The PDK used here is IHP SG13G2 with a modified .lib file: the timing, capacitance and power values were changed, while the .lef, .gds and wire RC files are unchanged. All results below are for the modified .lib, and differ from what the original PDK gives.

==> config.mk <==
export PLATFORM = ihp-sg13g2
export DESIGN_NAME = ex_mem_stage
export DESIGN_NICKNAME = d
export VERILOG_FILES = /design/src/rtl/ex_mem_stage.sv
export SDC_FILE = /design/constraint.sdc
export NUM_CORES = 1
export LEC_CHECK = 0
export ABC_CLOCK_PERIOD_IN_PS = 800
export BUFFER_PORTS_ARGS = -buffer_cell sg13g2_buf_2
export CAP_MARGIN = 20
export CORE_UTILIZATION = 45
export CTS_CLUSTER_DIAMETER = 40
export DETAILED_ROUTE_END_ITERATION = 7
export LIB_FILES = /design/modified/sg13g2_stdcell_typ_1p20V_25C.lib
export PLACE_DENSITY = 0.74
export SETUP_SLACK_MARGIN = 0.3
export SLEW_MARGIN = 5
export SYNTH_ARGS = -nofsm -noshare
export SYNTH_HDL_FRONTEND = slang
export SYNTH_SLANG_ARGS = --single-unit
==> constraint.sdc <==
create_clock -name clk -period 0.8 [get_ports clk]
set_input_delay 0.16 -clock clk [delete_from_list [all_inputs] [get_ports clk]]
set_output_delay 0.16 -clock clk [all_outputs]
set_load 0.01 [all_outputs]
==> src/rtl/ex_mem_stage.sv <==
// ex_mem_stage: execute-to-memory pipeline register built as a 2-entry FIFO
// skid buffer.
//
// Branch and jump resolution happens on the way in. The branch condition,
// the target address and the misalignment check are evaluated when an entry
// is accepted. Only the memory-side fields are stored.
//
// Handshake (both sides): a transfer happens on a rising edge where valid and
// ready are both 1. valid must not depend on ready. in_ready is a decode of
// the occupancy register only. While out_valid=1 and out_ready=0, the
// presented entry does not change.
//
// Ports
//   clk, rst_n           stage clock, asynchronous active-low reset
//   in_valid / in_ready  execute-side handshake
//   alu_result, negative, zero, carry, overflow   ALU result and subtract flags
//   funct3               branch condition select
//   branch, jump, is_jalr                         control class
//   pc_plus4, pc_target  link address, PC-relative target
//   rd, reg_write, mem_read, mem_write, store_data  memory/writeback controls
//   flush                synchronous kill; beats accept and pop
//   out_valid / out_ready                        memory-side handshake
//   out_result, out_store_data, out_rd, out_reg_write, out_mem_read,
//   out_mem_write, out_misaligned               oldest buffered entry
//   redirect, redirect_pc  one-cycle fetch redirect; pc holds when idle
//   dbg_state            current occupancy state (0 EMPTY, 1 ONE, 2 TWO)
module ex_mem_stage (
   input  logic        clk,
   input  logic        rst_n,
   input  logic        in_valid,
   output logic        in_ready,
   input  logic [31:0] alu_result,
   input  logic        negative,
   input  logic        zero,
   input  logic        carry,
   input  logic        overflow,
   input  logic [2:0]  funct3,
   input  logic        branch,
   input  logic        jump,
   input  logic        is_jalr,
   input  logic [31:0] pc_plus4,
   input  logic [31:0] pc_target,
   input  logic [4:0]  rd,
   input  logic        reg_write,
   input  logic        mem_read,
   input  logic        mem_write,
   input  logic [31:0] store_data,
   input  logic        flush,
   output logic        out_valid,
   input  logic        out_ready,
   output logic [31:0] out_result,
   output logic [31:0] out_store_data,
   output logic [4:0]  out_rd,
   output logic        out_reg_write,
   output logic        out_mem_read,
   output logic        out_mem_write,
   output logic        out_misaligned,
   output logic        redirect,
   output logic [31:0] redirect_pc,
   output logic [1:0]  dbg_state
);

   typedef enum logic [1:0] {
      S_EMPTY = 2'd0,
      S_ONE   = 2'd1,
      S_TWO   = 2'd2
   } state_t;

   typedef struct packed {
      logic [31:0] result;
      logic [31:0] store_data;
      logic [4:0]  rd;
      logic        reg_write;
      logic        mem_read;
      logic        mem_write;
      logic        misaligned;
   } entry_t;

   state_t state, state_next;
   entry_t head, tail;   // head is the oldest entry and drives the outputs

   logic        accept, pop;
   logic        taken, ctl_xfer, misaligned;
   logic [31:0] target;
   entry_t      new_entry;

   assign in_ready  = (state != S_TWO);
   assign out_valid = (state != S_EMPTY);
   assign accept    = in_valid & in_ready;
   assign pop       = out_valid & out_ready;
   assign dbg_state = state;

   // Branch resolution on the incoming instruction
   always_comb begin
      taken = 1'b0;
      case (funct3)
         3'b000:  taken = zero;
         3'b001:  taken = ~zero;
         3'b100:  taken = negative ^ overflow;
         3'b101:  taken = ~(negative ^ overflow);
         3'b110:  taken = ~carry;
         3'b111:  taken = carry;
         default: taken = 1'b0;
      endcase
   end

   assign target     = is_jalr ? {alu_result[31:1], 1'b0} : pc_target;
   assign ctl_xfer   = jump | (branch & taken);
   assign misaligned = ctl_xfer & target[1];

   // A misaligned transfer is stored with no side effects so that a later
   // stage can raise the fault. A branch never writes a register unless jump
   // is also set, in which case it behaves as a jump.
   always_comb begin
      new_entry            = '0;
      new_entry.result     = jump ? pc_plus4 : alu_result;
      new_entry.store_data = store_data;
      new_entry.rd         = rd;
      new_entry.reg_write  = reg_write & ~(branch & ~jump) & ~misaligned;
      new_entry.mem_read   = mem_read & ~misaligned;
      new_entry.mem_write  = mem_write & ~misaligned;
      new_entry.misaligned = misaligned;
   end

   // Occupancy FSM
   always_comb begin
      state_next = state;
      if (flush) begin
         state_next = S_EMPTY;
      end else begin
         case (state)
            S_EMPTY: if (accept) state_next = S_ONE;
            S_ONE: begin
               if (accept && !pop)      state_next = S_TWO;
               else if (!accept && pop) state_next = S_EMPTY;
            end
            S_TWO:   if (pop) state_next = S_ONE;
            default: state_next = S_EMPTY;
         endcase
      end
   end

   always_ff @(posedge clk or negedge rst_n) begin
      if (!rst_n) state <= S_EMPTY;
      else        state <= state_next;
   end

   // Entry storage. A new entry goes into head when head is free or
   // leaving this cycle. Otherwise it goes into tail.
   always_ff @(posedge clk or negedge rst_n) begin
      if (!rst_n) begin
         head <= '0;
         tail <= '0;
      end else if (!flush) begin
         case (state)
            S_EMPTY: if (accept) head <= new_entry;
            S_ONE: begin
               if (accept && pop) head <= new_entry;
               else if (accept)   tail <= new_entry;
            end
            S_TWO:   if (pop) head <= tail;
            default: ;
         endcase
      end
   end

   assign out_result     = head.result;
   assign out_store_data = head.store_data;
   assign out_rd         = head.rd;
   assign out_reg_write  = head.reg_write;
   assign out_mem_read   = head.mem_read;
   assign out_mem_write  = head.mem_write;
   assign out_misaligned = head.misaligned;

   // Redirect is a one-cycle pulse. redirect_pc keeps its last target.
   always_ff @(posedge clk or negedge rst_n) begin
      if (!rst_n) begin
         redirect    <= 1'b0;
         redirect_pc <= '0;
      end else begin
         redirect <= accept & ~flush & ctl_xfer & ~misaligned;
         if (accept && !flush && ctl_xfer && !misaligned)
            redirect_pc <= target;
      end
   end

endmodule

==> ihp-sg13g2_excerpts/config.mk <==
# Some lines of ihp-sg13g2/config.mk
# The design's config.mk overrides what is set with ?=.
export DONT_USE_CELLS += \
sg13g2_lgcp_1 \
sg13g2_sighold \
sg13g2_slgcp_1 \
sg13g2_dfrbp_2
export MIN_ROUTING_LAYER    ?= Metal2
export MAX_ROUTING_LAYER    ?= Metal5
==> ihp-sg13g2_excerpts/tech.lef <==
# Some lines of ihp-sg13g2/lef/sg13g2_tech.lef
LAYER Metal2
  TYPE ROUTING ;
  DIRECTION VERTICAL ;
  PITCH 0.48 ;
  WIDTH 0.20 ;
END Metal2
LAYER Metal3
  TYPE ROUTING ;
  DIRECTION HORIZONTAL ;
  PITCH 0.42 ;
  WIDTH 0.20 ;
END Metal3
LAYER Metal4
  TYPE ROUTING ;
  DIRECTION VERTICAL ;
  PITCH 0.48 ;
  WIDTH 0.20 ;
END Metal4
LAYER Metal5
  TYPE ROUTING ;
  DIRECTION HORIZONTAL ;
  PITCH 0.42 ;
  WIDTH 0.20 ;
END Metal5
# Some lines of ihp-sg13g2/lef/sg13g2_stdcell.lef
SITE CoreSite
  CLASS CORE ;
  SIZE 0.48 BY 3.78 ;
END CoreSite
==> ihp-sg13g2_excerpts/setRC.tcl <==
# Some lines of ihp-sg13g2/setRC.tcl
# Resistance in kohm and capacitance in pF, per um of wire. Final timing uses extracted values instead.
set_layer_rc -layer Metal2 -resistance 2.53519E-03 -capacitance 1.69121E-04
set_layer_rc -layer Metal3 -resistance 1.54329E-03 -capacitance 1.82832E-04
set_layer_rc -layer Metal4 -resistance 6.31424E-04 -capacitance 1.66454E-04
set_layer_rc -layer Metal5 -resistance 6.84051E-04 -capacitance 8.57431E-05
set_wire_rc -signal -resistance 2.07259E-03 -capacitance 1.73072E-04
set_wire_rc -clock -resistance 2.48603E-03 -capacitance 1.44812E-04
==> ihp-sg13g2_excerpts/modified/cells.lib <==
/* modified .lib (not the original values) */
/* An excerpt, not the whole library; the values are the modified ones that the flow read. Cells:
   for some kinds of gate, the type with the most total area after synthesis of run 1. Some cells of
   the worst setup path after synthesis of run 1 are included. Delay tables are given for some arcs
   of that path, cut to the rows and columns near its slews and loads. Of an arc's conditions, only
   those that set its delay on the path are kept. Further tables are examples, with their first few
   index points only. Other cells, attributes and tables are omitted. */
/* /design/modified/sg13g2_stdcell_typ_1p20V_25C.lib (modified) */
library (sg13g2_stdcell_typ_1p20V_25C) {
  delay_model : table_lookup;
  capacitive_load_unit (1,pf);
  leakage_power_unit : "1pW";
  time_unit : "1ns";
  voltage_unit : "1V";
  nom_voltage : 1.2;
  power_lut_template (POWER_7x7ds1) {
    variable_1 : input_transition_time;
    variable_2 : total_output_net_capacitance;
  }
  lu_table_template (TIMING_DELAY_7x7ds1) {
    variable_1 : input_net_transition;
    variable_2 : total_output_net_capacitance;
  }
  power_lut_template (passive_POWER_7x1ds1) {
    variable_1 : input_transition_time;
  }
  cell (sg13g2_a21oi_1) {
    area : 9.072;
    cell_leakage_power : 188.887;
    pin (Y) {
      direction : "output";
      function : "!((A1*A2)+B1)";
      internal_power () {
        related_pin : "B1";
        rise_power (POWER_7x7ds1) {
          index_1 ("0.0186, 0.0966");
          index_2 ("0.001, 0.0234");
          values ( \
            "0.00182997, 0.00219508", \
            "0.00178146, 0.00199201" \
          );
        }
      }
    }
    pin (A1) {
      direction : "input";
      capacitance : 0.00346601;
    }
    pin (A2) {
      direction : "input";
      capacitance : 0.00350691;
    }
    pin (B1) {
      direction : "input";
      capacitance : 0.00331003;
    }
  }
  cell (sg13g2_a221oi_1) {
    area : 14.5152;
    pin (Y) {
      direction : "output";
      function : "!((A1*A2)+(B1*B2)+C1)";
      timing () {
        related_pin : "A1";
        timing_sense : negative_unate;
        timing_type : combinational;
        when : "(A2 * !B1 * !B2 * !C1)";
        cell_fall (TIMING_DELAY_7x7ds1) {
          index_1 ("0.0186, 0.0966");
          index_2 ("0.001, 0.0234");
          values ( \
            "0.0359178, 0.105981", \
            "0.0612015, 0.135466" \
          );
        }
      }
    }
    pin (A1) {
      direction : "input";
      capacitance : 0.00341153;
    }
    pin (A2) {
      direction : "input";
      capacitance : 0.00345284;
    }
    pin (B1) {
      direction : "input";
      capacitance : 0.00336321;
    }
    pin (B2) {
      direction : "input";
      capacitance : 0.00347368;
    }
    pin (C1) {
      direction : "input";
      capacitance : 0.00328429;
    }
  }
  cell (sg13g2_and2_1) {
    area : 9.072;
    cell_leakage_power : 238.065;
    pin (X) {
      direction : "output";
      function : "(A*B)";
      timing () {
        related_pin : "A";
        timing_sense : positive_unate;
        timing_type : combinational;
        cell_rise (TIMING_DELAY_7x7ds1) {
          index_1 ("0.0186, 0.0966");
          index_2 ("0.001, 0.0234");
          values ( \
            "0.0656345, 0.133731", \
            "0.0975023, 0.166563" \
          );
        }
      }
    }
    pin (A) {
      direction : "input";
      capacitance : 0.00259341;
    }
    pin (B) {
      direction : "input";
      capacitance : 0.00258684;
    }
  }
  cell (sg13g2_buf_1) {
    area : 7.2576;
    cell_leakage_power : 185.333;
    pin (X) {
      direction : "output";
      function : "A";
    }
    pin (A) {
      direction : "input";
      capacitance : 0.00215022;
    }
  }
  cell (sg13g2_buf_16) {
    area : 45.36;
    pin (X) {
      direction : "output";
      function : "A";
      timing () {
        related_pin : "A";
        timing_sense : positive_unate;
        timing_type : combinational;
        cell_fall (TIMING_DELAY_7x7ds1) {
          index_1 ("0.0186, 0.0966, 0.174");
          index_2 ("0.001, 0.3744");
          values ( \
            "0.0479734, 0.0984656", \
            "0.0761193, 0.127595", \
            "0.094807, 0.147834" \
          );
        }
      }
    }
    pin (A) {
      direction : "input";
      capacitance : 0.0161974;
    }
  }
  cell (sg13g2_buf_8) {
    area : 23.5872;
    pin (X) {
      direction : "output";
      function : "A";
      timing () {
        related_pin : "A";
        timing_sense : positive_unate;
        timing_type : combinational;
        cell_fall (TIMING_DELAY_7x7ds1) {
          index_1 ("0.0186, 0.0966, 0.174");
          index_2 ("0.001, 0.1872");
          values ( \
            "0.047911, 0.0977238", \
            "0.0761505, 0.126883", \
            "0.0949521, 0.147329" \
          );
        }
      }
    }
    pin (A) {
      direction : "input";
      capacitance : 0.00813749;
    }
  }
  cell (sg13g2_dfrbpq_1) {
    area : 48.9888;
    cell_leakage_power : 750.459;
    pin (Q) {
      direction : "output";
      function : "IQ";
      timing () {
        related_pin : "CLK";
        timing_sense : non_unate;
        timing_type : rising_edge;
        cell_rise (TIMING_DELAY_7x7ds1) {
          index_1 ("0.0186, 0.0966");
          index_2 ("0.001, 0.0234");
          values ( \
            "0.101603, 0.144011", \
            "0.126024, 0.168806" \
          );
        }
      }
    }
    pin (CLK) {
      direction : "input";
      capacitance : 0.00288047;
      internal_power () {
        rise_power (passive_POWER_7x1ds1) {
          index_1 ("0.0186, 0.0966");
          values ( \
            "0.0082851, 0.00799537" \
          );
        }
      }
    }
    pin (D) {
      direction : "input";
      capacitance : 0.0014764;
    }
    pin (RESET_B) {
      direction : "input";
      capacitance : 0.00529013;
    }
    ff (IQ,IQN) {
      clear : "RESET_B'";
      clocked_on : "CLK";
      next_state : "D";
    }
  }
  cell (sg13g2_inv_1) {
    area : 5.4432;
    cell_leakage_power : 91.3546;
    pin (Y) {
      direction : "output";
      function : "!(A)";
      timing () {
        related_pin : "A";
        timing_sense : negative_unate;
        timing_type : combinational;
        cell_rise (TIMING_DELAY_7x7ds1) {
          index_1 ("0.0186, 0.0966");
          index_2 ("0.001, 0.0234");
          values ( \
            "0.0162461, 0.0670686", \
            "0.0314684, 0.100629" \
          );
        }
      }
    }
    pin (A) {
      direction : "input";
      capacitance : 0.00275275;
    }
  }
  cell (sg13g2_mux2_1) {
    area : 18.144;
    cell_leakage_power : 290.68;
    pin (X) {
      direction : "output";
      function : "(!S*A0)+(S*A1)";
      timing () {
        related_pin : "S";
        timing_sense : negative_unate;
        timing_type : combinational;
        when : "(A0 * !A1)";
        cell_rise (TIMING_DELAY_7x7ds1) {
          index_1 ("0.0186, 0.0966");
          index_2 ("0.001, 0.0234");
          values ( \
            "0.104006, 0.166324", \
            "0.133977, 0.196388" \
          );
        }
      }
      internal_power () {
        related_pin : "S";
        rise_power (POWER_7x7ds1) {
          index_1 ("0.0186, 0.0966");
          index_2 ("0.001, 0.0234, 0.039");
          values ( \
            "0.00680758, 0.00709303, 0.00711365", \
            "0.00673907, 0.00701005, 0.00705385" \
          );
        }
      }
    }
    pin (A0) {
      direction : "input";
      capacitance : 0.00266933;
    }
    pin (A1) {
      direction : "input";
      capacitance : 0.00276923;
    }
    pin (S) {
      direction : "input";
      capacitance : 0.0048483;
    }
  }
  cell (sg13g2_nand2_1) {
    area : 7.2576;
    cell_leakage_power : 89.3702;
    pin (Y) {
      direction : "output";
      function : "!(A*B)";
      timing () {
        related_pin : "A";
        timing_sense : negative_unate;
        timing_type : combinational;
        cell_rise (TIMING_DELAY_7x7ds1) {
          index_1 ("0.0186, 0.0966, 0.174");
          index_2 ("0.001, 0.0234");
          values ( \
            "0.0154482, 0.059065", \
            "0.0297198, 0.0880688", \
            "0.0368419, 0.111049" \
          );
        }
      }
    }
    pin (A) {
      direction : "input";
      capacitance : 0.0032611;
    }
    pin (B) {
      direction : "input";
      capacitance : 0.00336528;
    }
  }
  cell (sg13g2_nor2_1) {
    area : 7.2576;
    cell_leakage_power : 176.627;
    pin (Y) {
      direction : "output";
      function : "!(A+B)";
      timing () {
        related_pin : "A";
        timing_sense : negative_unate;
        timing_type : combinational;
        cell_rise (TIMING_DELAY_7x7ds1) {
          index_1 ("0.0186, 0.0966");
          index_2 ("0.001, 0.0234");
          values ( \
            "0.0318804, 0.131417", \
            "0.0498641, 0.15507" \
          );
        }
      }
    }
    pin (A) {
      direction : "input";
      capacitance : 0.00352719;
    }
    pin (B) {
      direction : "input";
      capacitance : 0.00338611;
    }
  }
  cell (sg13g2_o21ai_1) {
    area : 9.072;
    cell_leakage_power : 255.813;
    pin (Y) {
      direction : "output";
      function : "!((A1+A2)*B1)";
      timing () {
        related_pin : "A1";
        timing_sense : negative_unate;
        timing_type : combinational;
        cell_rise (TIMING_DELAY_7x7ds1) {
          index_1 ("0.0186, 0.0966, 0.174");
          index_2 ("0.001, 0.0234, 0.039");
          values ( \
            "0.0454522, 0.152066, 0.225069", \
            "0.0648368, 0.174102, 0.247297", \
            "0.0774411, 0.19296, 0.266423" \
          );
        }
      }
    }
    pin (A1) {
      direction : "input";
      capacitance : 0.00455159;
    }
    pin (A2) {
      direction : "input";
      capacitance : 0.00450981;
    }
    pin (B1) {
      direction : "input";
      capacitance : 0.004333;
    }
  }
  cell (sg13g2_or2_1) {
    area : 9.072;
    cell_leakage_power : 203.364;
    pin (X) {
      direction : "output";
      function : "(A+B)";
    }
    pin (A) {
      direction : "input";
      capacitance : 0.00239469;
    }
    pin (B) {
      direction : "input";
      capacitance : 0.00222821;
    }
  }
  cell (sg13g2_or4_1) {
    area : 14.5152;
    pin (X) {
      direction : "output";
      function : "(A+B+C+D)";
      timing () {
        related_pin : "B";
        timing_sense : positive_unate;
        timing_type : combinational;
        cell_fall (TIMING_DELAY_7x7ds1) {
          index_1 ("0.0186, 0.0966, 0.174");
          index_2 ("0.001, 0.0234");
          values ( \
            "0.143247, 0.211924", \
            "0.164202, 0.233003", \
            "0.179849, 0.249132" \
          );
        }
      }
    }
    pin (A) {
      direction : "input";
      capacitance : 0.00251021;
    }
    pin (B) {
      direction : "input";
      capacitance : 0.00242224;
    }
    pin (C) {
      direction : "input";
      capacitance : 0.00239046;
    }
    pin (D) {
      direction : "input";
      capacitance : 0.00231082;
    }
  }
  cell (sg13g2_xnor2_1) {
    area : 14.5152;
    cell_leakage_power : 430.435;
    pin (Y) {
      direction : "output";
      function : "!(A^B)";
      timing () {
        related_pin : "A";
        timing_sense : positive_unate;
        timing_type : combinational;
        when : "B";
        cell_rise (TIMING_DELAY_7x7ds1) {
          index_1 ("0.0186, 0.0966, 0.174");
          index_2 ("0.001, 0.0234, 0.039");
          values ( \
            "0.0649031, 0.125404, 0.163904", \
            "0.0924799, 0.153857, 0.192547", \
            "0.111343, 0.173709, 0.212549" \
          );
        }
      }
      timing () {
        related_pin : "B";
        timing_sense : positive_unate;
        timing_type : combinational;
        when : "A";
        cell_rise (TIMING_DELAY_7x7ds1) {
          index_1 ("0.0186, 0.0966");
          index_2 ("0.001, 0.0234");
          values ( \
            "0.060584, 0.120057", \
            "0.0892946, 0.150109" \
          );
        }
      }
    }
    pin (A) {
      direction : "input";
      capacitance : 0.00663371;
    }
    pin (B) {
      direction : "input";
      capacitance : 0.00600421;
    }
  }
}
The following results are with the modified .lib, not the original.
* Use of the excerpt's cells after synthesis of run 1
Cells by type:
- dfrbpq_1 | number 181, total area 8867.0 µm²
- mux2_1 | number 103, total area 1868.8 µm²
- a21oi_1 | number 138, total area 1251.9 µm²
- o21ai_1 | number 79, total area 716.7 µm²
- and2_1 | number 73, total area 662.3 µm²
- nand2_1 | number 76, total area 551.6 µm²
- nor2_1 | number 67, total area 486.3 µm²
- buf_1 | number 27, total area 196.0 µm²
- buf_16 | number 3, total area 136.1 µm²
- xnor2_1 | number 3, total area 43.5 µm²
- or2_1 | number 4, total area 36.3 µm²
- inv_1 | number 6, total area 32.7 µm²
- buf_8 | number 1, total area 23.6 µm²
- a221oi_1 | number 1, total area 14.5 µm²
- or4_1 | number 1, total area 14.5 µm²
- other types (9) | number 47, total area 491.7 µm²
- all cells | number 810, total area 15393.3 µm²

* Worst setup path after synthesis of run 1, arc by arc
Ideal clock, no wire load.
Start of the path: path type input port to flip-flop, input arrival 0.1600 ns
Arcs:
- xnor2_1 | timing arc A to Y, edge in and out rise to rise, input slew 0.0000 ns, fanout 1, output load 0.0060 pF, cell delay 0.0719 ns, arrival at the output 0.2319 ns
- xnor2_1 | timing arc B to Y, edge in and out rise to rise, input slew 0.0696 ns, fanout 1, output load 0.0034 pF, cell delay 0.0858 ns, arrival at the output 0.3176 ns
- a221oi_1 | timing arc A1 to Y, edge in and out rise to fall, input slew 0.0590 ns, fanout 2, output load 0.0057 pF, cell delay 0.0641 ns, arrival at the output 0.3818 ns
- or4_1 | timing arc B to X, edge in and out fall to fall, input slew 0.0597 ns, fanout 1, output load 0.0080 pF, cell delay 0.1758 ns, arrival at the output 0.5576 ns
- buf_8 | timing arc A to X, edge in and out fall to fall, input slew 0.0459 ns, fanout 6, output load 0.0622 pF, cell delay 0.0743 ns, arrival at the output 0.6318 ns
- buf_16 | timing arc A to X, edge in and out fall to fall, input slew 0.0298 ns, fanout 10, output load 0.0480 pF, cell delay 0.0584 ns, arrival at the output 0.6902 ns
- mux2_1 | timing arc S to X, edge in and out fall to rise, input slew 0.0192 ns, fanout 1, output load 0.0015 pF, cell delay 0.1055 ns, arrival at the output 0.7958 ns
End of the path: arrival 0.7958 ns, data required time 0.7239 ns, setup slack -0.0719 ns

The following results are with the modified .lib, not the original.
==> out/summary.txt, run 1 <==
status -> complete, but fails checks
failing checks -> fanout limit, setup timing
unrepaired setup endpoints after global routing -> true
Rows -> 48
clock sink total -> 181
syn avg cell area -> 19.00 µm²
via count -> 8175
fill count -> 1242
nets -> 1555
pins over their fanout limit -> 1
worst slew pin tran -> 0.1770 ns
Slew headroom -> 92.94%
Sequential cell area -> 8987 µm²
Req. time, crit path -> 0.97 ns
final hold vios -> 0
worst skew pair latency -> 0.27 ns
Tmin final -> 0.9313 ns
overall routing resource usage -> 10.58%
Detailed Place HPWL -> 28420 µm
# diodes -> 0
DR WL Metal3 -> 18100 µm
Placed Area -> 19730 µm²
first-pass GRT wire length -> 58810 µm
I/O pin count -> 261
total power -> 28.48 mW
initial drt markers -> 535
drt drc -> 0
CTS root buf -> buf_8
Worst Hold Class -> in -> reg
total grt overflow -> 0
final instance area -> 24900 µm²
area of the mapped netlist -> 15390 µm²
synth unique cells -> 24
vias per cell -> 5.786
number of global-route vias before repair -> 8197
hold_buf cts -> 0
Starting Density -> 46.03%
critical path peak fanout -> 6
Die Y -> 220.0 µm
Core ar. -> 33440 µm²
largest net degree at the start of global routing -> 17
Area Overhead vs Synth -> 61.75%
final setup vio count -> 170
Metal2 Routed Length -> 23180 µm
Tap Cells -> 0
Die X -> 220.0 µm
H-tree Lvls -> 5
Achievable Freq -> 1074 MHz
Gate Count Post-Synth -> 810
routed wire length on Metal4 -> 1648 µm
TNS Setup -> -6.785 ns
Final Non-Filler Cells -> 1413
MaxCap Viol Count -> 0
Detail Route Antenna Nets -> 0
Fin Hold WS -> 0.02489 ns
fin. max-slew vios -> 0
Final Skew -> 0.01454 ns
Max VDD drop -> 16050 µV
multi-input logic area -> 6153 µm²
Worst setup EP type -> flop
CTS tree -> built
Synth Warn # -> 1
period utilisation layout -> 116.4%
share of layout cells above drive strength 1 -> 43.10%
CTS Buffer Depth -> 3
WL per Instance -> 30.40 µm
drt pass-1 iters -> 5
Crit Path Category -> reg -> reg
antenna violations before repair -> 0
#FFs+latches synth -> 181
sequential-to-total area share from yosys stat -> 57.60%
clock slew at reported path FFs -> 0.03 ns
Pleak -> 1195 nW
Cells after DPL -> 1205
critical path arrival -> 1.10 ns
port bufs -> 260
area of the die -> 48380 µm²
Setup WS post-layout -> -0.1313 ns
GPL Wtd Cong -> 0.6302
number of buffers created by CTS -> 49
wirelength, routed -> 42960 µm
Mapped Nets -> 961
Power Density -> 1144 nW/µm²
startpoint class of the critical path -> flop
worst max-delay path: stages (launching register included):
cell,delay (ns)
dfrbpq_2,0.12
buf_8,0.05
buf_2,0.07
nor2b_2,0.05
a22oi_1,0.07
or2_1,0.13
buf_8,0.09
buf_16,0.07
buf_16,0.05
o21ai_1,0.13
cell usage after synthesis (all sizes together):
cell type,count,area (µm²)
dfrbpq,181,8867
nand2,76,551.6
a22oi,1,10.85
mux2,103,1869
nor2,67,486.3
xor2,1,14.52
a221oi,1,14.52
or2,4,36.29
a21o,1,12.70
nor2b,5,45.36
nand3,3,27.22
xnor2,3,43.55
buf,61,682.2
or4,1,14.52
nand2b,1,9.072
nor3,5,45.36
and2,73,662.3
a21oi,138,1252
inv,6,32.66
o21ai,79,716.7
sequential cells by signal (all words and copies together), names as in the netlist:
register	flops
dbg_state	2
out_mem_read	1
out_mem_write	1
out_misaligned	1
out_rd	5
out_reg_write	1
out_result	32
out_store_data	32
redirect	1
redirect_pc	32
tail	73
per-stage QoR:
step	worst slack (ns)	utilization, %
after floorplan	-0.05167	-
after global placement	-0.1871	58.92
after detailed placement	-0.2089	58.99
after CTS	-0.06010	69.86
after global routing	-0.1526	74.45
final	-0.1313	74.45
cells by family (layout without fill, tap and decap cells):
| logic type | Yosys count | count (layout) | synth area share, % |
|---|---|---|---|
| DFF | 181 | 181 | 57.60 |
| muxes | 103 | 103 | 12.14 |
| AOI/OAI and AO/OA | 220 | 220 | 13.04 |
| buffers and inverters | 67 | 670 | 4.644 |
| xor gates and xnor gates | 4 | 4 | 0.3772 |
| and+or+nand+nor | 235 | 235 | 12.20 |
final timing paths:
kind                                    from                  to  slack [ns]  cells past startpoint
worst max-delay path            dbg_state[1]  out_store_data[11]       -0.13                      9
worst min register to register       tail[2]             tail[2]        0.19                      2
worst min-delay path               mem_write             tail[1]        0.02                      3
worst max register to register  dbg_state[1]  out_store_data[11]       -0.13                      9
min in group asynchronous              rst_n            tail[40]        0.17                      2
max in group asynchronous              rst_n  out_store_data[10]        0.42                      3
placed cells by master, fill, tap and decap left out, drive strengths merged, types with 3 or more instances in the layout:
master | netlist | routed
buf | 61 | 653
nand3 | 3 | 3
inv | 6 | 17
o21ai | 79 | 79
dfrbpq | 181 | 181
nand2 | 76 | 76
and2 | 73 | 73
a21oi | 138 | 138
nor2b | 5 | 5
nor3 | 5 | 5
nor2 | 67 | 67
or2 | 4 | 4
mux2 | 103 | 103
xnor2 | 3 | 3
power by group:
group | switching [mW] | internal, mW | total [mW]
sequential | 0.945 | 11.4 | 12.4
clock | 2.91 | 6.85 | 9.76
combinational | 2.42 | 3.95 | 6.37
total | 6.27 | 22.2 | 28.5
final cells by class:
type | instances | share of cell area (%)
multi-input combinational | 562 | 24.71
sequential | 181 | 36.09
timing repair buffer | 604 | 32.71
clock inverter | 11 | 0.2405
clock buffer | 49 | 6.041
inverter | 6 | 0.2040
metal layers:
metal	GRT usage (%)	part of all wire, %
Metal3	16.65	42
Metal4	0.1999	3.8
Metal5	0	0.061
Metal2	26.47	54
what timing repair did:
| item | 4_1_cts | 5_1_grt |
|---|---|---|
| setup buffers | 100 | 48 |
| resized for setup | 151 | 133 |
| setup endpoints to repair | 291 | 291 |
| pin swaps | 7 | 24 |
Power figures use the tool's default switching activity.
==> run 2: changes to the inputs <==
--- a/config.mk
+++ b/config.mk
@@ -8,11 +8,12 @@
 export ABC_CLOCK_PERIOD_IN_PS = 800
 export BUFFER_PORTS_ARGS = -buffer_cell sg13g2_buf_2
 export CAP_MARGIN = 20
-export CORE_UTILIZATION = 45
+export CORE_UTILIZATION = 48
 export CTS_CLUSTER_DIAMETER = 40
 export DETAILED_ROUTE_END_ITERATION = 7
 export LIB_FILES = /design/modified/sg13g2_stdcell_typ_1p20V_25C.lib
-export PLACE_DENSITY = 0.74
+export PLACE_DENSITY = 0.78
+export RECOVER_POWER = 100
 export SETUP_SLACK_MARGIN = 0.3
 export SLEW_MARGIN = 5
 export SYNTH_ARGS = -nofsm -noshare
The following results are with the modified .lib, not the original.
==> run 2 against run 1 <==
The run still ends with fanout limit, setup timing unresolved. Wire length grew 24%. Maximum frequency increased by 0.91%. Final cell count up 0.92%. Power up 5.2%. Count of clock-buffer cells in the layout did not move. Register-to-register slack about the same. Cell area increased by 5.4%. Critical endpoint is now out_store_data[8].
==> out/summary.txt, run 2 (synthesis gave the netlist of run 1 again) <==
CTS tree -> built
clock slew at reported path FFs -> 0.03 ns (about the same)
r2r worst-path depth -> 9 (unchanged)
Detail Route Antenna Nets -> 0 (unchanged)
Worst Hold Class -> in -> reg
fill count -> 920 (-26%)
clock sink total -> 181 (unchanged)
H-tree Lvls -> 5 (unchanged)
share of layout cells above drive strength 1 -> 45.44% (+2.3 points)
Slew headroom -> 90.93% (-2.0 points)
Worst setup EP type -> flop
pre-CTS worst setup slack -> -0.2987 ns (-0.08984 ns)
most frequent cells in the layout -> 216 x buf_1, 200 x buf_2, 159 x buf_8, 118 x a21oi_1, 103 x mux2_1
startpoint class of the critical path -> flop
period utilisation layout -> 115.4% (-1.1 points)
largest net degree at the start of global routing -> 17 (unchanged)
Pleak -> 1051 nW (-12%)
total power -> 29.97 mW (+5.2%)
Die Y -> 214.1 µm (-2.7%)
Crit-path slowest cell -> or2_2
most common cell after layout, fill and taps aside -> buf_1
CP max stage delay -> 0.15 ns (+0.02 ns)
initial drt markers -> 658 (+23%)
Max VDD drop -> 16900 µV (+5.3%)
wirelength, routed -> 53400 µm (+24%)
critical path peak fanout -> 7 (+1)
TNS Setup -> -4.746 ns (+2.039 ns)
critical path arrival -> 1.10 ns (about the same)
via count -> 9122 (+12%)
WL per Instance -> 37.45 µm (+23%)
I/O pin count -> 261 (unchanged)
worst slew pin tran -> 0.2274 ns (+0.05041 ns)
Final Skew -> 0.009604 ns (-0.004933 ns)
CTS root buf -> buf_8
DR WL Metal3 -> 20180 µm (+11%)
final core occ -> 82.74% (+8.3 points)
CTS Buffer Depth -> 3 (unchanged)
crit path buf inv count -> 5 (unchanged)
nets -> 1568 (+0.84%)
Detailed Place HPWL -> 28340 µm (-0.26%)
final setup vio count -> 128 (-25%)
max reg flops -> 73 (unchanged)
Req. time, crit path -> 0.98 ns (about the same)
Setup WS post-layout -> -0.1229 ns (+0.008430 ns)
# diodes -> 0 (unchanged)
MaxCap Viol Count -> 0 (unchanged)
Tmin final -> 0.9229 ns (-0.008430 ns)
Metal2 Routed Length -> 27550 µm (+19%)
critical path depth in cells -> 9 (unchanged)
register name with the most flops -> tail
Die X -> 214.1 µm (-2.7%)
vias per cell -> 6.397 (+11%)
routed wire length on Metal4 -> 5647 µm (+240%)
Area Overhead vs Synth -> 70.52%
Achievable Freq -> 1084 MHz (+0.91%)
drt drc -> 0 (unchanged)
worst skew pair latency -> 0.27 ns (about the same)
drt pass-1 iters -> 4 (-1)
Power Density -> 1142 nW/µm² (-0.21%)
final hold vios -> 0 (unchanged)
Core ar. -> 31720 µm² (-5.1%)
failing checks -> fanout limit, setup timing
total grt overflow -> 0 (unchanged)
port bufs -> 260 (unchanged)
CP delay by family, top -> buffers and inverters
most frequent cell on the critical path -> buf_16
Tap Cells -> 0 (unchanged)
antenna violations before repair -> 0 (unchanged)
Crit Path Category -> reg -> reg
unrepaired setup endpoints after global routing -> true
fin. max-slew vios -> 0 (unchanged)
number of buffers created by CTS -> 49 (unchanged)
overall routing resource usage -> 12.60% (+2.0 points)
Rows -> 47 (-2.1%)
Hold Path Depth -> 3 (unchanged)
Starting Density -> 48.52% (+2.5 points)
first-pass GRT wire length -> 64990 µm (+11%)
pins over their fanout limit -> 1 (unchanged)
number of global-route vias before repair -> 8560 (+4.4%)
area of the die -> 45830 µm² (-5.3%)
worst path cell trace -> buf_2 -> nor2b_2 -> a22oi_1 -> or2_2 -> buf_16 -> buf_16 -> buf_16 -> buf_16 -> o21ai_1
status -> complete, but fails checks
GPL Wtd Cong -> 0.6189 (-1.8%)
run 2: area by class of cell:
| class | count | area, µm² | area share, % |
|---|---|---|---|
| sequential | 181 | 9014 | 34.34 |
| multi-input combinational | 562 | 6283 | 23.94 |
| timing repair buffer | 617 | 9335 | 35.56 |
| inverter | 6 | 52.62 | 0.2005 |
| clock inverter | 11 | 59.88 | 0.2281 |
| clock buffer | 49 | 1504 | 5.730 |
run 2: path summary, 6_finish.rpt:
check / start / to / slack, ns
min in group asynchronous: rst_n / tail[32] / 0.13
max in group asynchronous: rst_n / redirect_pc[4] / 0.08
min reg2reg: tail[1] / tail[1] / 0.19
max: dbg_state[1] / out_store_data[8] / -0.12
min: mem_read / tail[2] / 0.02
max reg2reg: dbg_state[1] / out_store_data[8] / -0.12
run 2: worst register-to-register path, stage by stage, from the launching register on:
cell and delay (ns):
dfrbpq_2 0.13, buf_2 0.07, nor2b_2 0.05, a22oi_1 0.06, or2_2 0.15, buf_16 0.08, buf_16 0.06, buf_16 0.05
buf_16 0.05, o21ai_1 0.13
run 2: power by group:
group	total, mW	internal, mW	switching [mW]
clock	10.1	6.86	3.20
sequential	12.6	11.4	1.12
combinational	7.35	4.50	2.85
total	30.0	22.8	7.17
run 2: repair_timing:
action	in CTS	in global routing
hold buffers	0	6
endpoints found under the setup margin	291	293
gates resized for setup	270	156
setup buffers	99	59
hold endpoints to repair	0	6
pin swaps	31	40
run 2: stage by stage:
| step | area (µm²) | instances | hold WS, ns |
|---|---|---|---|
| 2_1_floorplan | 16300 | 810 | 0.1781 |
| 3_3_place_gp | 19620 | 1199 | 0.1750 |
| 3_5_place_dp | 19640 | 1202 | 0.1780 |
| 4_1_cts | 24240 | 1361 | 0.01327 |
| 5_1_grt | 26250 | 1426 | -0.002247 |
| 6_report | 26250 | 1426 | 0.02137 |
run 2: per-layer routing:
metal | track usage [%] | up-vias | share of wire, %
Metal1 | - | 4153 | -
Metal2 | 32.65 | 4389 | 52
Metal3 | 18.17 | 576 | 38
Metal4 | 1.237 | 4 | 11
Metal5 | 0 | - | 0.036
==> run 3: changes to the inputs <==
--- a/config.mk
+++ b/config.mk
@@ -14,6 +14,7 @@
 export LIB_FILES = /design/modified/sg13g2_stdcell_typ_1p20V_25C.lib
 export PLACE_DENSITY = 0.78
 export RECOVER_POWER = 100
+export REMOVE_ABC_BUFFERS = 1
 export SETUP_SLACK_MARGIN = 0.3
 export SLEW_MARGIN = 5
 export SYNTH_ARGS = -nofsm -noshare
The following results are with the modified .lib, not the original.
==> run 3 against run 2 <==
The run still ends with fanout limit, setup timing unresolved. Critical path type unchanged. Cell area fell by 4.1%. Worst setup slack better by 0.048 ns. Largest cell class is now registers. Power is 3.3% lower. Flip-flop and latch count unchanged. Combinational power is 9.1% lower. Wire length shrank 14%. Non-clock buffer count shrank 10. Clock power barely moved. Final cell count fell by 0.70%. Critical path depth decreased by 1.
==> out/summary.txt, run 3 (synthesis gave the netlist of run 1 again) <==
total grt overflow -> 0 (unchanged)
internal power -> 22.45 mW (-1.5%)
WL per Instance -> 32.45 µm (-13%)
CTS tree -> built
drt pass-1 iters -> 4 (unchanged)
fin. max-slew vios -> 0 (unchanged)
status -> complete, but fails checks
worst slew pin tran -> 0.1966 ns (-0.03085 ns)
Worst setup EP type -> flop
Core ar. -> 31720 µm² (unchanged)
I/O pin count -> 261 (unchanged)
max reg flops -> 73 (unchanged)
Die Y -> 214.1 µm (unchanged)
Pleak -> 1067 nW (+1.5%)
Max VDD drop -> 14580 µV (-14%)
# diodes -> 0 (unchanged)
drt drc -> 0 (unchanged)
Detailed Place HPWL -> 27730 µm (-2.2%)
critical path peak fanout -> 5 (-2)
CTS Buffer Depth -> 3 (unchanged)
Final Skew -> 0.008314 ns (-0.001290 ns)
Critical Path Source -> dbg_state[1]
Fin Hold WS -> 0.02533 ns (+0.003963 ns)
number of global-route vias before repair -> 8223 (-3.9%)
Power Density -> 1151 nW/µm² (+0.84%)
P_sw -> 6.519 mW (-9.1%)
Crit Path Category -> reg -> reg
number of buffers created by CTS -> 49 (unchanged)
R2R Path Start -> dbg_state[1]
unrepaired setup endpoints after global routing -> true
Detail Route Antenna Nets -> 0 (unchanged)
overall routing resource usage -> 11.87% (-0.73 points)
Reg power frac -> 42.8% (+0.9 points)
final setup vio count -> 54 (-58%)
Tmin final -> 0.8753 ns (-0.04756 ns)
initial drt markers -> 551 (-16%)
Hold Path Depth -> 3 (unchanged)
pins over their fanout limit -> 1 (unchanged)
H-tree Lvls -> 5 (unchanged)
MaxCap Viol Count -> 0 (unchanged)
area of the die -> 45830 µm² (unchanged)
share of layout cells above drive strength 1 -> 39.76% (-5.7 points)
Logic pwr share -> 23.1% (-1.4 points)
port bufs -> 260 (unchanged)
switching share of power -> 22.51% (-1.4 points)
clock slew at reported path FFs -> 0.02 ns (about the same)
r2r worst-path depth -> 8 (-1)
final core occ -> 79.32% (-3.4 points)
Worst Hold Class -> in -> reg
Area Overhead vs Synth -> 63.47%
Achievable Freq -> 1142 MHz (+5.4%)
most common cell after layout, fill and taps aside -> buf_1
critical path arrival -> 1.05 ns (-0.05 ns)
vias per cell -> 6.023 (-5.8%)
clock sink total -> 181 (unchanged)
failing checks -> fanout limit, setup timing
GPL Wtd Cong -> 0.5988 (-3.2%)
largest net degree at the start of global routing -> 17 (unchanged)
nets -> 1558 (-0.64%)
Setup WS post-layout -> -0.07531 ns (+0.04756 ns)
CTS root buf -> buf_8
final hold vios -> 0 (unchanged)
Rows -> 47 (unchanged)
startpoint class of the critical path -> flop
via count -> 8529 (-6.5%)
total power -> 28.97 mW (-3.3%)
Clock power frac -> 34.1% (+0.5 points)
first-pass GRT wire length -> 61730 µm (-5.0%)
Req. time, crit path -> 0.97 ns (about the same)
Tap Cells -> 0 (unchanged)
worst skew pair latency -> 0.27 ns (about the same)
most frequent cells in the layout -> 229 x buf_1, 207 x buf_2, 154 x buf_8, 135 x a21oi_1, 107 x dfrbpq_1
Slew headroom -> 92.16% (+1.2 points)
hold_buf cts -> 0 (unchanged)
Starting Density -> 48.52% (unchanged)
wirelength, routed -> 45950 µm (-14%)
register name with the most flops -> tail
HP Start -> mem_write
Die X -> 214.1 µm (unchanged)
antenna violations before repair -> 0 (unchanged)
period utilisation layout -> 109.4% (-5.9 points)
[run 3: cell types whose count changed in the layout (fill, tap and decap cells not counted), sizes merged]
cell | previous run | this run
dlygate4sd3 | 6 | 0
buf | 660 | 656
[run 3: layout make-up]
cell class | count | area, µm²
fillers | 1042 | 6559
repair buffers | 607 | 8508
flip-flops and latches | 181 | 9001
inverters | 6 | 58.06
clock buffers | 49 | 1504
clock inverters | 11 | 59.88
multi-input cells | 562 | 6033
[run 3: critical path: stages, from the launching register on]
cell and delay, ns:
dfrbpq_2 0.12, mux2_1 0.14, a22oi_1 0.08, or2_2 0.12, buf_1 0.07, buf_8 0.06
buf_8 0.06, nand2_1 0.06, o21ai_1 0.06
[run 3: worst paths after layout]
kind / to / slack, ns
max in group asynchronous: out_store_data[1] / 0.03
min in group asynchronous: tail[64] / 0.28
setup reg to reg: out_rd[2] / -0.08
setup / recovery: out_rd[2] / -0.08
hold reg to reg: tail[1] / 0.19
hold / removal: tail[1] / 0.03
[run 3: routing by layer]
| metal | up-vias | global-route usage, % | wire length (µm) |
|---|---|---|---|
| Metal1 | 4131 | - | - |
| Metal2 | 4074 | 31.12 | 25410 |
| Metal3 | 324 | 17.28 | 18280 |
| Metal4 | 0 | 0.5798 | 2258 |
| Metal5 | - | 0 | 0 |
[run 3: through the flow]
| stage | cells | area (µm²) | setup WS [ns] | TNS [ns] |
|---|---|---|---|---|
| 6_report | 1416 | 25160 | -0.07531 | -0.9724 |
| 5_1_grt | 1416 | 25160 | -0.1179 | -7.606 |
| 4_1_cts | 1363 | 24140 | -0.04800 | -0.5655 |
| 3_5_place_dp | 1207 | 19560 | -0.2000 | -14.10 |
| 3_3_place_gp | 1207 | 19560 | -0.1936 | -12.21 |
| 2_1_floorplan | 749 | 14710 | -2.178 | -327.54 |
[run 3: timing repair]
action | in CTS | in global routing
setup buffers | 96 | 53
resized for setup | 258 | 79
pin swaps | 77 | 14
setup endpoints to repair | 291 | 291
[run 3: power by group through the flow]
stage | logic [mW] | clock network [mW] | registers (mW)
floorplan | 1.39 | 0 | 12.1
global placement | 3.80 | 0 | 12.0
detailed placement | 3.91 | 0 | 12.1
CTS | 5.78 | 9.75 | 12.2
global route | 7.07 | 10.3 | 12.5
finish | 6.68 | 9.89 | 12.4
